===== config.mk =====
export PLATFORM = asap7
export DESIGN_NAME = burst_initiator_flat
export DESIGN_NICKNAME = d
export VERILOG_FILES = /design/src/rtl/burst_if_pkg.sv /design/src/rtl/burst_initiator_if.sv /design/src/rtl/burst_tmo_cnt.sv /design/src/rtl/burst_initiator.sv /design/src/flat_wrapper.sv
export SDC_FILE = /design/constraint.sdc
export NUM_CORES = 1
export LEC_CHECK = 0
export BUFFER_PORTS_ARGS = -buffer_cell BUFx2_ASAP7_75t_R
export CAP_MARGIN = 30
export CORE_ASPECT_RATIO = 0.7
export CORE_MARGIN = 1
export CORE_UTILIZATION = 35
export CORNER = TC
export CTS_CLUSTER_SIZE = 16
export DETAILED_ROUTE_END_ITERATION = 16
export SYNTH_ARGS = -nofsm -noshare
export SYNTH_HDL_FRONTEND = slang
export SYNTH_SLANG_ARGS = --single-unit
export TNS_END_PERCENT = 10

===== constraint.sdc =====
# times in ps, capacitances in fF
create_clock -name clk -period 290 [get_ports clk]
set_input_delay 29 -clock clk [delete_from_list [all_inputs] [get_ports clk]]
set_output_delay 29 -clock clk [all_outputs]
set_load 0.5 [all_outputs]

===== src/rtl/burst_if_pkg.sv =====
// Shared definitions for the single-wire burst handshake (initiator and responder).
package burst_if_pkg;

  typedef enum logic [1:0] {
    IDLE = 2'd0,
    REQ  = 2'd1,
    WAIT = 2'd2
  } burst_state_e;

  localparam int LEN_W_DEF = 8;

  // Width needed to hold a timeout count of 0..tmo inclusive
  function automatic int tmo_w(input int tmo);
    return $clog2(tmo + 1);
  endfunction

endpackage


===== src/rtl/burst_initiator_if.sv =====
// Command-side and responder-side signals of one burst initiator.
interface burst_initiator_if import burst_if_pkg::*; #(
  parameter int LEN_W = LEN_W_DEF
);
  logic             cmd_valid;
  logic [LEN_W-1:0] cmd_len;
  logic             cmd_ready;
  logic             do_req;
  logic             s;
  logic             g;
  logic             done;
  logic             err;
  logic [LEN_W-1:0] rx_cnt;

  modport master (
    input  cmd_valid, cmd_len, s, g,
    output cmd_ready, do_req, done, err, rx_cnt
  );

  modport slave (
    output cmd_valid, cmd_len, s, g,
    input  cmd_ready, do_req, done, err, rx_cnt
  );
endinterface


===== src/rtl/burst_tmo_cnt.sv =====
// Loadable up-counter with synchronous clear and a terminal-count flag; holds at TC.
module burst_tmo_cnt #(
  parameter int W  = 5,
  parameter int TC = 16
) (
  input  logic         clk,
  input  logic         rst,
  input  logic         clr,
  input  logic         ld,
  input  logic [W-1:0] ld_val,
  input  logic         en,
  output logic [W-1:0] cnt,
  output logic         tc
);

  logic [W-1:0] cnt_q;

  assign tc  = (cnt_q == W'(TC));
  assign cnt = cnt_q;

  always_ff @(posedge clk or posedge rst) begin
    if (rst)              cnt_q <= '0;
    else if (clr)         cnt_q <= '0;
    else if (ld)          cnt_q <= ld_val;
    else if (en && !tc)   cnt_q <= cnt_q + W'(1);
  end

endmodule


===== src/rtl/burst_initiator.sv =====
// Burst initiator: turns a length command into a do_req pulse train of L+1 cycles,
// counts returned strobes, and reports done/err/rx_cnt on the end-of-burst pulse or timeout.
module burst_initiator import burst_if_pkg::*; #(
  parameter int LEN_W = LEN_W_DEF,
  parameter int TMO   = 16
) (
  input  logic                clk,
  input  logic                rst,
  burst_initiator_if.master   bus
);

  localparam int TMO_W = tmo_w(TMO);

  burst_state_e     state_q, state_d;
  logic             do_q, do_d;
  logic             done_q, done_d;
  logic             err_q, err_d;
  logic             sat_q, sat_d;
  logic [LEN_W-1:0] rem_q, rem_d;
  logic [LEN_W-1:0] rx_q, rx_d;
  logic [LEN_W-1:0] len_q, len_d;
  logic             tmo_clr, tmo_en, tmo_tc;
  logic [TMO_W-1:0] tmo_cnt;

  burst_tmo_cnt #(.W(TMO_W), .TC(TMO)) u_tmo (
    .clk    (clk),
    .rst    (rst),
    .clr    (tmo_clr),
    .ld     (1'b0),
    .ld_val ('0),
    .en     (tmo_en),
    .cnt    (tmo_cnt),
    .tc     (tmo_tc)
  );

  assign bus.cmd_ready = (state_q == IDLE);
  assign bus.do_req    = do_q;
  assign bus.done      = done_q;
  assign bus.err       = err_q;
  assign bus.rx_cnt    = rx_q;

  always_comb begin
    state_d = state_q;
    do_d    = do_q;
    done_d  = 1'b0;
    err_d   = 1'b0;
    sat_d   = sat_q;
    rem_d   = rem_q;
    rx_d    = rx_q;
    len_d   = len_q;
    tmo_clr = 1'b0;
    tmo_en  = 1'b0;

    // A strobe beyond the counter's range is remembered so the burst always reports a mismatch
    if ((state_q == REQ || state_q == WAIT) && bus.s) begin
      if (rx_q == '1) sat_d = 1'b1;
      else            rx_d  = rx_q + LEN_W'(1);
    end

    case (state_q)
      IDLE: begin
        if (bus.s || bus.g) err_d = 1'b1;
        if (bus.cmd_valid) begin
          len_d   = bus.cmd_len;
          rem_d   = bus.cmd_len;
          rx_d    = '0;
          sat_d   = 1'b0;
          do_d    = 1'b1;
          state_d = REQ;
        end
      end
      REQ: begin
        if (rem_q == '0) begin
          do_d    = 1'b0;
          tmo_clr = 1'b1;
          state_d = WAIT;
        end else begin
          rem_d = rem_q - LEN_W'(1);
        end
      end
      WAIT: begin
        tmo_en = 1'b1;
        if (bus.g || tmo_tc) begin
          done_d  = 1'b1;
          err_d   = !bus.g || sat_d || (rx_d != len_q);
          state_d = IDLE;
        end
      end
      default: begin
        do_d    = 1'b0;
        state_d = IDLE;
      end
    endcase
  end

  always_ff @(posedge clk or posedge rst) begin
    if (rst) begin
      state_q <= IDLE;
      do_q    <= 1'b0;
      done_q  <= 1'b0;
      err_q   <= 1'b0;
      sat_q   <= 1'b0;
      rem_q   <= '0;
      rx_q    <= '0;
    end else begin
      state_q <= state_d;
      do_q    <= do_d;
      done_q  <= done_d;
      err_q   <= err_d;
      sat_q   <= sat_d;
      rem_q   <= rem_d;
      rx_q    <= rx_d;
    end
  end

  always_ff @(posedge clk) begin
    len_q <= len_d;
  end

endmodule


===== src/flat_wrapper.sv =====
// flat-port wrapper written by rule: the top's interface ports become plain ports
module burst_initiator_flat import burst_if_pkg::*;
#(
  parameter int LEN_W = LEN_W_DEF,
  parameter int TMO   = 16
)
  (clk, rst, bus_cmd_valid, bus_cmd_len, bus_s, bus_g, bus_cmd_ready, bus_do_req, bus_done, bus_err, bus_rx_cnt);
  burst_initiator_if #(.LEN_W(LEN_W)) bus_i ();
  input  logic clk;
  input  logic rst;
  input wire logic [$bits(bus_i.cmd_valid)-1:0] bus_cmd_valid;
  input wire logic [$bits(bus_i.cmd_len)-1:0] bus_cmd_len;
  input wire logic [$bits(bus_i.s)-1:0] bus_s;
  input wire logic [$bits(bus_i.g)-1:0] bus_g;
  output wire logic [$bits(bus_i.cmd_ready)-1:0] bus_cmd_ready;
  output wire logic [$bits(bus_i.do_req)-1:0] bus_do_req;
  output wire logic [$bits(bus_i.done)-1:0] bus_done;
  output wire logic [$bits(bus_i.err)-1:0] bus_err;
  output wire logic [$bits(bus_i.rx_cnt)-1:0] bus_rx_cnt;
  assign bus_i.cmd_valid = bus_cmd_valid;
  assign bus_i.cmd_len = bus_cmd_len;
  assign bus_i.s = bus_s;
  assign bus_i.g = bus_g;
  assign bus_cmd_ready = bus_i.cmd_ready;
  assign bus_do_req = bus_i.do_req;
  assign bus_done = bus_i.done;
  assign bus_err = bus_i.err;
  assign bus_rx_cnt = bus_i.rx_cnt;
  burst_initiator #(.LEN_W(LEN_W), .TMO(TMO)) u_core (.clk(clk), .rst(rst), .bus(bus_i));
endmodule

==> run summary, run 1 <==
Summed over all nets, wire length on M3 after detailed routing comes to 257 µm. Setup violations remaining at the end of the flow were counted as 1. The largest fanout of any net on the critical path came out at 5.

The floorplan die area is about 130 µm². For the final routed database, the setup TNS stands at -4.545 ps. For the pin with the worst max-slew slack, the measured transition is 85.25 ps.

Together, buffers and inverters on the worst path number 0. The fraction of layout cells with a size suffix above 1 came out at 38.71%. The number of maximum-capacitance constraint violations is 0.

The number of filler instances in the final layout came out at 442. The M4 wire length is 55 µm. The worst setup path is of the reg2reg kind. The root buffer cell chosen for the clock tree is BUFx4.

The worst hold slack is 2.103 ps. The flop and latch count out of synthesis is 35. In this run the power spent charging and discharging nets is 272.3 µW.

The clock-pin slew on the worst setup and hold paths is 22 ps. The clock reaches the later pin of the worst-skew pair after 55 ps. The quantity of I/O buffers inserted on ports is 24. The cell at the slowest stage of the critical path is DFFASRHQNx1.

For this configuration, the core starts out at a cell density of 35.70%. In this run the static leakage power is approximately 0.032 µW. The detailed-route wire length came out at 614 µm.

The first-pass iteration count of the detailed router is 3. The mapped netlist covers 29.44 µm². After layout, the worst setup slack is -4.545 ps. The total area of sequential cells is between 10 and 15 µm².

In the routed design, unresolved DRC markers number 0. In the synthesized netlist, the cells that appear most often are 27 x DFFASRHQNx1, 26 x INVx1, 18 x AO21x1. The routed length per placed instance is roughly 1.7 µm. The maximum achievable frequency is 3395 MHz. The ratio of total power to cell area is 19620 nW/µm². The data arrival time at the worst-slack endpoint is ~350 ps. The number of global-route vias before repair was approximately 2000. 25 I/O pins were placed. The worst register-to-register path begins at u_core.bus.rx_cnt[2]. The region available for standard cell placement spans 82.46 µm². The overflow left after global routing came out at 0.

The kind of end point of the critical path is a flip-flop. The dominant delay contributor by cell family on the critical path is simple AND/OR/NAND/NOR gates. The remaining max-slew budget at the tightest pin is 73.36%. The number of placed instances, taps included, is 346. Sequential cells were found to cover 42.69% of the synthesized design area.

The final critical-path share of the clock period came out at 101.6%. Of the total power, combinational logic draws between 50 and 60%. For this run, the number of Yosys warnings is 1.

The wire length of the first global-routing pass came out at 1.003 mm. The total count of hold-check failures in the final report is 0. The flow ran to the end, but the final reports show violations. The post-detailed-placement half-perimeter wirelength came out at 475.4 µm.

STA puts the critical path data required time at between 300 and 400 ps. The horizontal extent of the die came out at 12.96 µm. The total number of H-tree levels is 2. The biggest area contributor in the post-synthesis netlist is DFFASRHQNx1. The via count of the routed design came out at roughly 2300. The total inserted antenna cells is 0. The average footprint of a synthesized cell came out at between 0.1 and 0.15 µm².

The fraction of power spent switching nets is 35.86%. The clock network accounts for around an eighth of the total power. The footprint of the multi-input gates came out at 15.29 µm².

Summed over its instances, the top area cell type makes up approximately a third of the synthesized netlist area. The remaining number of nets flagged by the antenna check after routing is 0. By instance count, the leading cell after synthesis is DFFASRHQNx1. The final standard cell utilization of the core is 46.94%.

The kind of launch point of the worst setup path is a flip-flop. The area growth from synthesis to layout is 31.50%. The final reports fail on negative setup slack. The final standard cell count with taps included and fillers excluded came out at 366. The cell internal power dissipation is 487.0 µW. For this run, the leading register cell type out of synthesis is DFFASRHQNx1. The register share of total power came out at between 30% and 40%.

In the synthesized netlist, the number of instances is 209. The standard-cell row count is 28. Sorting the synthesized cells by area gives the leading types as DFFASRHQNx1 35%, DFFHQNx1 7.9%, AO21x1 5.3%. The detailed-routing wirelength on M2 came out at slightly below 300 µm. Traced cell by cell, the critical path runs through OR4x1, OR5x1, AO32x1, XOR2x2, OR5x1, OA31x2. The async set-or-reset flop fraction in the synthesized netlist came out at between 70 and 80%. The clock tree from TritonCTS is done.

Counting distinct cell types in the post-synthesis netlist gives 34. The clock period minus final worst setup slack is 294.5 ps. For this run, the slowest stage of the critical path takes between 60 and 70 ps. Entering global routing, the biggest net connects 28 pins. TritonCTS created 5 clock buffers.

The net count of the finished layout is 322. The chip height is 9.673 µm. The most numerous cell type found on the critical path is OR5x1. Setup repair after global routing could not meet its margin everywhere. The initial detailed-routing violation count came out at 62.

The count of pins over their slew limit came out at 0. The maximum resistive drop on vdd came out at 6.946 mV. The final estimated routing congestion in global placement came out at 0.5628. The post-placement worst setup slack is -6.475 ps.

The mean number of vias per cell came out at 6.197. The global-route total usage across every layer is 6.367%. The top routing layer in use is M5. The final clock skew came out at 3.900 ps.

No sink is reached through more buffers than the 2 on the longest clock path. The class of the tightest hold or removal check is in2async. The critical path starts at u_core.bus.rx_cnt[2]. The clock sink count is 35.
-- path summary, 6_finish.rpt --
| check | end | cells after the start | slack, ps |
|---|---|---|---|
| max in group asynchronous | u_core.rem_q[0] | 3 | 258 |
| min reg2reg | u_core.rem_q[3] | 1 | 57 |
| min in group clk | u_core.state_q[1] | 3 | 4 |
| max | u_core.bus.err | 6 | -5 |
| min | u_core.u_tmo.cnt[1] | 3 | 2 |
| max reg2reg | u_core.bus.err | 6 | -5 |
-- layout by cell type (no fill, tap or decap), types with 7 or more instances in the layout --
| cell | n |
|---|---|
| AND2x2 | 11 |
| AND3x1 | 9 |
| AO21x1 | 18 |
| BUFx2 | 34 |
| BUFx3 | 39 |
| DFFASRHQNx1 | 27 |
| DFFHQNx1 | 8 |
| INVx1 | 26 |
| NAND2x1 | 11 |
| NOR2x1 | 14 |
| OAI21x1 | 7 |
| OR3x1 | 11 |
| TIEHIx1 | 27 |
-- final cells by class --
cell class / instances / area share (%)
timing repair buffer: 73 / 15.59
tap: 56 / 4.218
sequential: 35 / 32.47
multi-input combinational: 141 / 39.51
clock buffer: 8 / 2.222
tie: 27 / 3.051
inverter: 26 / 2.938
-- power groups by stage --
stage               registers [µW]  clock network, µW  logic (µW)
floorplan                      262                  0         276
finish                         246               98.5         414
global placement               251                  0         404
CTS                            247                100         415
global route                   250                105         434
detailed placement             251                  0         404
-- worst min-delay path: cells and delay by family --
| kind | cells | cell delay (ps) |
|---|---|---|
| buf+inv | 3 | 64 |
-- state kept, by name, indices dropped and copies added (netlist names) --
name,count
u_core.bus.done,1
u_core.rem_q,8
u_core.bus.do_req,1
u_core.state_q,2
u_core.sat_q,1
u_core.u_tmo.cnt,5
u_core.bus.err,1
u_core.bus.rx_cnt,8
u_core.len_q,8
-- stage by stage --
stage               power [µW]  area, µm²
floorplan                538.0      30.68
global placement         654.8      36.90
detailed placement       655.7      36.90
CTS                      762.0      38.64
global route             789.0      38.71
finish                   759.4      38.71
-- logic make-up after synthesis --
family                    Yosys count  share of synthesized area, %
other                               1                        0.1486
buffers and inverters              32                         5.597
DFF                                35                         42.69
and+or+nand+nor                    73                         22.98
AOI/OAI and AO/OA                  57                         22.54
xor gates and xnor gates           11                         6.043
-- what timing repair did --
item / in CTS / in global routing
setup buffers: 4 / 0
setup endpoints to repair: 1 / 1
pin swaps: 6 / 2
hold buffers: 7 / 1
endpoints found under the hold margin: 11 / 1
gates resized for setup: 1 / 0
-- per-layer routing --
| metal | global-route usage [%] | vias to the layer above |
|---|---|---|
| M1 | - | 897 |
| M4 | 2.111 | 15 |
| M7 | 0 | - |
| M6 | 0 | 0 |
| M2 | 17.00 | 1247 |
| M5 | 1.348 | 0 |
| M3 | 10.77 | 109 |
Note: power is estimated with default switching activity, not from simulation.
==> run 2, diff against run 1 <==
--- a/config.mk
+++ b/config.mk
@@ -5,7 +5,6 @@
 export SDC_FILE = /design/constraint.sdc
 export NUM_CORES = 1
 export LEC_CHECK = 0
-export BUFFER_PORTS_ARGS = -buffer_cell BUFx2_ASAP7_75t_R
 export CAP_MARGIN = 30
 export CORE_ASPECT_RATIO = 0.7
 export CORE_MARGIN = 1
@@ -13,6 +12,7 @@
 export CORNER = TC
 export CTS_CLUSTER_SIZE = 16
 export DETAILED_ROUTE_END_ITERATION = 16
+export DONT_BUFFER_PORTS = 1
 export SYNTH_ARGS = -nofsm -noshare
 export SYNTH_HDL_FRONTEND = slang
 export SYNTH_SLANG_ARGS = --single-unit
==> run 2 against run 1 <==
The run still ends with negative setup slack unresolved. Register-to-register slack worse by 7 ps. Maximum frequency is 2.2% lower. Setup slack worse by 6.6 ps. Routed wire length rose by 3.4%. Combinational power hardly changed. Final cell count down 3.3%. Hold slack better by 0.24 ps. Critical path type unchanged. Critical endpoint unchanged. Largest cell class unchanged.
==> run summary, run 2 (same netlist as run 1, synthesis figures left out) <==
The flow ran to the end, but the final reports show violations. The checks that failed: negative setup slack. The clock-pin slew on the worst setup and hold paths came out at 22 ps. The total leakage power came out at 0.03026 µW. The number of global-route vias before repair came out at between 2000 and 2500.

Setup repair after global routing could not meet its margin everywhere. The standard cell core area came out at around 82 µm². The clock sink count is 35.

The global-route total usage across every layer came out at 6.440%. The tool flagged a number of max-cap violations equal to 0. The total count of hold-check failures in the final report is 0.

The final standard cell utilization of the core came out at 45.81%. Subtracting the final worst setup slack from the clock period gives 301.2 ps. TritonCTS built the clock tree. The mean number of vias per cell came out at 6.435.

The post-detailed-placement half-perimeter wirelength came out at 489.3 µm. The wire length of the first global-routing pass came out at between 1 and 1.5 mm. The detailed-route wire length came out at 635 µm. The horizontal extent of the die is between 10 and 15 µm. In this run the tool buffered the top-level ports with 0 buffer cells. The cell count after placement came out at 320. The initial detailed-routing violation count is 81. The insertion delay to the later sink of the worst-skew pair came out at around 55 ps. The longest clock path from root to sink contains 2 buffers.

The ratio of total power to cell area came out at roughly 20000 nW/µm². Setup slack on the critical path of the routed design comes to -11.17 ps. The final clock skew is between 3 and 4 ps.

The maximum achievable frequency came out at 3320 MHz. The standard-cell row count came out at 28. The overflow left after global routing is 0. Once placement finished, the instance area stood at roughly 35 µm².

The die covers 125.4 µm². The chip height is approximately 9.7 µm. The critical path is of the reg2reg type. The data arrival time at the worst-slack endpoint is 353 ps.

The remaining number of nets flagged by the antenna check after routing came out at 0. The largest fanout of any net on the critical path came out at 4. For the pin with the worst max-slew slack, the measured transition is 85.75 ps.

The root buffer cell chosen for the clock tree is BUFx4. In this run the number of H-tree levels came out at 2. The most common library cell in the layout ignoring fill and taps is BUFx3.

The total M3 wirelength after detailed routing is between 200 and 300 µm. The worst path required time came out at 342 ps. The detailed-routing wirelength on M2 is 293 µm. The worst setup path is launched from a flip-flop.

The fraction of layout cells with a size suffix above 1 is between 30% and 40%. STA classifies the critical path endpoint as a flip-flop. Excluding fillers, the count of instances in the completed layout stands at 354. Counting cells, the worst reg-to-reg path comes to 6.

Dividing the final minimum period by the clock period gives 103.9%. The routed length per placed instance came out at 1.794 µm. Entering global routing, the biggest net connects 28 pins. The top routing layer in use is M5. The final estimated routing congestion in global placement is 0.5865. For this run, design rule violations remaining after detail routing come to 0.

The via count of the routed design is 2278. The maximum resistive drop on vdd is 5.707 mV. During I/O placement, the number of pins put on the boundary was 25.

The count of pins over their slew limit came out at 0. The CTS buffer count came out at 5. Relative to the synthesized area, the layout overhead comes to 28.33%.

Leaving out fill and tap cells, the most frequent cells in the layout are 34 x BUFx3, 27 x BUFx2, 27 x DFFASRHQNx1, 27 x TIEHIx1, 24 x INVx1. The first TritonRoute pass finished after 3 iterations. The number of nets in the final layout is 310.

The M4 wire length is 55 µm. For this configuration, the core starts out at a cell density of 35.70%. Measured against its own limit, the worst slew margin works out to between 70% and 80%. The post-route cell area came out at 37.78 µm². The class of the tightest hold or removal check is in2async. The reg2reg setup slack is -11 ps. The total inserted antenna cells came out at 0. The final setup violation count is 1.
## run 2: cell count changes in the layout (fill, tap and decap cells not counted)
cell	delta
BUFx2	-7
BUFx3	-5
INVx1	-2
INVx2	+2
AO22x1	+1
AO22x2	-1
## run 2: stage by stage
step / total power (µW) / hold slack (ps) / worst slack [ps] / TNS (ps)
detailed placement: 639.9 / 37.74 / -10.32 / -10.32
floorplan: 538.0 / 36.76 / -27.10 / -83.71
global placement: 637.5 / 37.53 / -6.682 / -6.682
finish: 756.9 / 2.339 / -11.17 / -11.17
CTS: 755.0 / 0.5975 / -12.16 / -13.08
global route: 785.3 / 4.719 / -17.44 / -23.63
## run 2: metal layers
metal	vias to the layer above	track usage (%)
M7	-	0
M6	0	0
M5	0	1.244
M4	18	2.239
M3	125	11.21
M2	1262	16.82
M1	873	-
## run 2: critical path: stages, from the launching register on
cell         delay, ps
DFFASRHQNx1         71
OR4x1               53
OA211x2             39
AO22x1              31
XOR2x2              29
OR5x1               48
OA31x2              25
## run 2: what timing repair did
item	CTS	global route
endpoints found under the hold margin	46	1
gates resized for setup	0	2
hold buffers	24	1
setup buffers	0	1
pin swaps	4	1
endpoints found under the setup margin	2	4
## run 2: layout make-up
| type | count | area, µm² |
|---|---|---|
| Timing Repair Buffer | 61 | 5.088 |
| Multi-Input combinational cell | 141 | 15.28 |
| Clock buffer | 8 | 0.8602 |
| Tap cell | 56 | 1.633 |
| Tie cell | 27 | 1.181 |
| Inverter | 26 | 1.166 |
| Sequential cell | 35 | 12.57 |
| Fill cell | 420 | 44.69 |
## run 2: path summary, 6_finish.rpt
check	start	endpoint
setup / recovery	u_core.bus.rx_cnt[6]	u_core.bus.err
hold / removal	rst	u_core.u_tmo.cnt[1]
setup reg to reg	u_core.bus.rx_cnt[6]	u_core.bus.err
hold reg to reg	u_core.rem_q[3]	u_core.rem_q[3]
max in group asynchronous	rst	u_core.bus.rx_cnt[0]
min in group clk	bus_g	u_core.bus.done
## run 2: power by group
group	internal (µW)	total, µW	leakage, µW	switching [µW]
clock	52.3	99.1	0.00104	46.8
sequential	206	247	0.00631	40.5
combinational	222	411	0.0229	188
total	481	757	0.0303	276
==> run 3, diff against run 2 <==
--- a/config.mk
+++ b/config.mk
@@ -5,6 +5,7 @@
 export SDC_FILE = /design/constraint.sdc
 export NUM_CORES = 1
 export LEC_CHECK = 0
+export ABC_AREA = 1
 export CAP_MARGIN = 30
 export CORE_ASPECT_RATIO = 0.7
 export CORE_MARGIN = 1
==> run 3 against run 2 <==
The run still ends with negative setup slack unresolved. Combinational power fell by 7.5%. Non-clock buffer count fell by 5. Maximum frequency rose by 3.8%. Area after synthesis rose by 9.4%. Register-to-register slack improved by 11 ps. Sequential share of layout area fell by 2.0 points. First-iteration DRC count fell by 23%. Via count fell by 0.66%. Die area rose by 7.6%. Core utilization fell by 0.82 points. Highest routed layer unchanged.
==> run summary, run 3 <==
The run finished, with violations left. The final reports fail on negative setup slack. TritonCTS built the clock tree. Counting the buffers created by CTS gives 5. The floorplan step defined a die boundary enclosing ~130 µm². The final standard cell count with taps included and fillers excluded is 383. The pin count of the biggest net entering global routing is 28. The library cells used most frequently in the layout, excluding fill and tap cells, are 35 x NOR2x1, 32 x BUFx3, 29 x INVx1. CTS placed an instance of BUFx4 at the clock tree root. Power comes to 723.0 µW. The largest stage delay on the critical path came out at ~79 ps. The pin slew with the least headroom to its limit came out at 89.57 ps. The clock sink count is 35. The slowest stage of the critical path is the DFFASRHQNx1 cell. The final critical-path share of the clock period came out at 100.1%. The first-pass iteration count of the detailed router is 3. The worst setup path is captured at a flip-flop.

The type of the worst setup path is reg2reg. The total number of H-tree levels is 2. The kind of launch point of the worst setup path is a flip-flop. The total area of sequential cells came out at roughly 13 µm². The mean number of vias per cell is roughly 5.9. The routed length per placed instance came out at around 1.6 µm. The worst register-to-register path begins at u_core.state_q[0]. Row generation in the floorplan step produced 29 rows. The number of top-level pins is 25. VDD sags by at most about 4.2 mV. After clock tree synthesis, the clock-pin slew on the worst setup and hold paths is between 20 and 25 ps. Together, buffers and inverters on the worst path number 1. The most critical setup path has its startpoint at u_core.state_q[0].

Across every metal layer, demand over resource in global routing totals 5.880%. For this run, asynchronously set or reset flops after synthesis account for 77.14%. The clock network is responsible for roughly 15% of the overall power.

Routability-driven placement finished with a final weighted congestion of roughly 0.5. The standard cell core area came out at a little under 90 µm². The layer flagged by global routing as most heavily used is M2. The slack of the critical path came out at -0.2582 ps.

The M4 wire length is 43 µm. The final clock skew is 3.422 ps. After synthesis, the largest area contributor takes up a little under a third of total cell area. For this block, the via count after detailed routing is approximately 2300. The total inserted antenna cells came out at 0.

The critical path goes through XOR2x2, BUFx6f, NAND3x1, OAI21x1, NAND2x2, XOR2x2, NOR2x1, NAND2x1, OAI21x1, NAND2x2. The clock passes through at most 2 buffers. For this configuration, the core starts out at a cell density of between 30% and 40%.

The largest fanout of any net on the critical path came out at 4. The flop and latch count out of synthesis is 35. Detailed placement ended at an HPWL of 460.1 µm. After detailed routing, the total wire length is 612 µm.

The dominant delay contributor by cell family on the critical path is XOR/XNOR gates. The synthesis-to-finish area growth came out at 24.68%. The number of standard cells after synthesis came out at 242.

The total count of hold-check failures in the final report is 0. The wire length of the first global-routing pass came out at 996 µm. The remaining number of nets flagged by the antenna check after routing is 0.

Detailed routing placed a total of about 270 µm of wire on M3. The final setup violation count is 1. The footprint of the multi-input gates came out at 17.50 µm². The ratio of total power to cell area came out at 18010 nW/µm².

The fraction of power spent switching nets is about two fifths. Sequential elements use around 39% of the synthesized area. Setup repair after global routing could not meet its margin everywhere. The detailed-routing wirelength on M2 is around 280 µm.

The logic gate share of total power is between 50 and 60%. After the first detailed-routing iteration, the DRC count stood at 62. The final layout contains roughly 340 nets. The maximum achievable frequency came out at 3445 MHz.

The number of global-route vias before repair came to 2140. Leaving out fill and tap cells, the most frequent cell in the layout is NOR2x1. The final standard cell utilization of the core is 44.99%.

The tool flagged a number of max-cap violations equal to 0. In the routed design, unresolved DRC markers number 0. The leading cell type by number of instances after synthesis is NOR2x1. For this run, the leading register cell type out of synthesis is DFFASRHQNx1. The internal power of the cells totals 441.1 µW. The insertion delay to the later sink of the worst-skew pair came out at between 50 and 60 ps. The clock period minus final worst setup slack is 290.3 ps. The data arrival time at the worst-slack endpoint is 330 ps.

A synthesized cell averages 0.1330 µm². The Yosys warning count is 1. Yosys attributes the largest share of cell area to DFFASRHQNx1 32%, NOR2x1 9.5%, DFFHQNx1 7.2%.

The cell count after placement is 353. The net load switching power is between 200 and 300 µW. The cell type contributing the most total cell area after synthesis is DFFASRHQNx1. The M2 demand-to-capacity share in global routing came out at 14.36%.

The number of distinct library cell variants in the gate-level netlist after synthesis is 32. The count of pins over their slew limit came out at 0. The fraction of layout cells with a size suffix above 1 came out at 31.69%.

The global-route M4 utilization is 2.137%. The quantity of I/O buffers inserted on ports is 0. The class of the tightest hold or removal check is in2async. The worst path required time came out at 330 ps. The remaining max-slew budget at the tightest pin is 72.01%. Sequential cells burn 32.9% of the power. In the synthesized netlist, the cells that appear most often are 35 x NOR2x1, 30 x INVx1, 27 x DFFASRHQNx1. The die is 13.46 µm wide. Summed over all layers, the global routing overflow is 0. The chip height came out at ~10 µm.

The total leakage power is 0.03144 µW. The synthesized area is about 32 µm². After filler insertion, the fill cell instance count of the layout stands at 467. In the global route stage, M3 resource usage came out at 10.82%.
[run 3: worst paths after layout]
check / cells past startpoint / slack [ps] / endpoint
max: 10 / -0.3 / u_core.bus.err
min: 3 / 0.5 / u_core.bus.rx_cnt[1]
max reg2reg: 10 / -0.3 / u_core.bus.err
min reg2reg: 1 / 65 / u_core.rem_q[7]
max in group asynchronous: 3 / 259 / u_core.rem_q[3]
min in group clk: 3 / 2 / u_core.rem_q[3]
[run 3: kinds of logic (layout without fill, tap and decap cells)]
kind of cell	count (synthesis)	count (layout)	share of synthesized area, %
AO/OA/AOI/OAI	66	66	21.78
other	1	27	0.1359
buffers and inverters	40	97	6.839
flip-flops	35	35	39.04
AND/OR/NAND/NOR	92	92	28.17
XOR/XNOR	8	8	4.031
[run 3: metal layers]
layer / share of wire [%] / vias to the layer above
M7: 0 / -
M6: 0 / 0
M5: 2.8 / 0
M4: 7.0 / 20
M3: 44 / 76
M2: 46 / 1257
M1: - / 910
[run 3: power groups by stage]
| stage | clock (µW) | combinational, µW | sequential (µW) |
|---|---|---|---|
| 2_1_floorplan | 0 | 274 | 249 |
| 3_3_place_gp | 0 | 355 | 242 |
| 3_5_place_dp | 0 | 356 | 242 |
| 4_1_cts | 107 | 381 | 238 |
| 5_1_grt | 111 | 400 | 242 |
| 6_report | 105 | 380 | 238 |
[run 3: cell type report]
cell class	instances	area share [%]
well taps	58	4.214
inverters	33	3.814
clock buffers	7	2.070
flip-flops and latches	35	31.31
repair buffers	56	11.88
clock inverters	1	0.1816
tie cells	27	2.942
multi-input cells	166	43.59
[run 3: worst min-delay path, cell delays in order]
cell,delay (ps)
BUFx2,15
INVx1,7
BUFx3,41
[run 3: repair_timing]
| item | in CTS | in global routing |
|---|---|---|
| setup buffers | 0 | 1 |
| pin swaps | 2 | 6 |
| endpoints found under the hold margin | 47 | 0 |
| endpoints found under the setup margin | 2 | 5 |
| gates resized for setup | 0 | 1 |
| hold buffers | 21 | 0 |
[run 3: metrics by stage]
step | TNS, ps | instance area (µm²) | hold WS (ps) | setup slack (ps)
finish | -0.2582 | 40.14 | 0.4757 | -0.2582
global route | -20.21 | 40.14 | 1.282 | -11.50
CTS | -4.535 | 39.93 | 0.5882 | -4.535
detailed placement | -4.499 | 37.50 | 37.65 | -4.499
global placement | -2.075 | 37.50 | 37.48 | -2.075
floorplan | -37.81 | 33.34 | 37.20 | -15.26
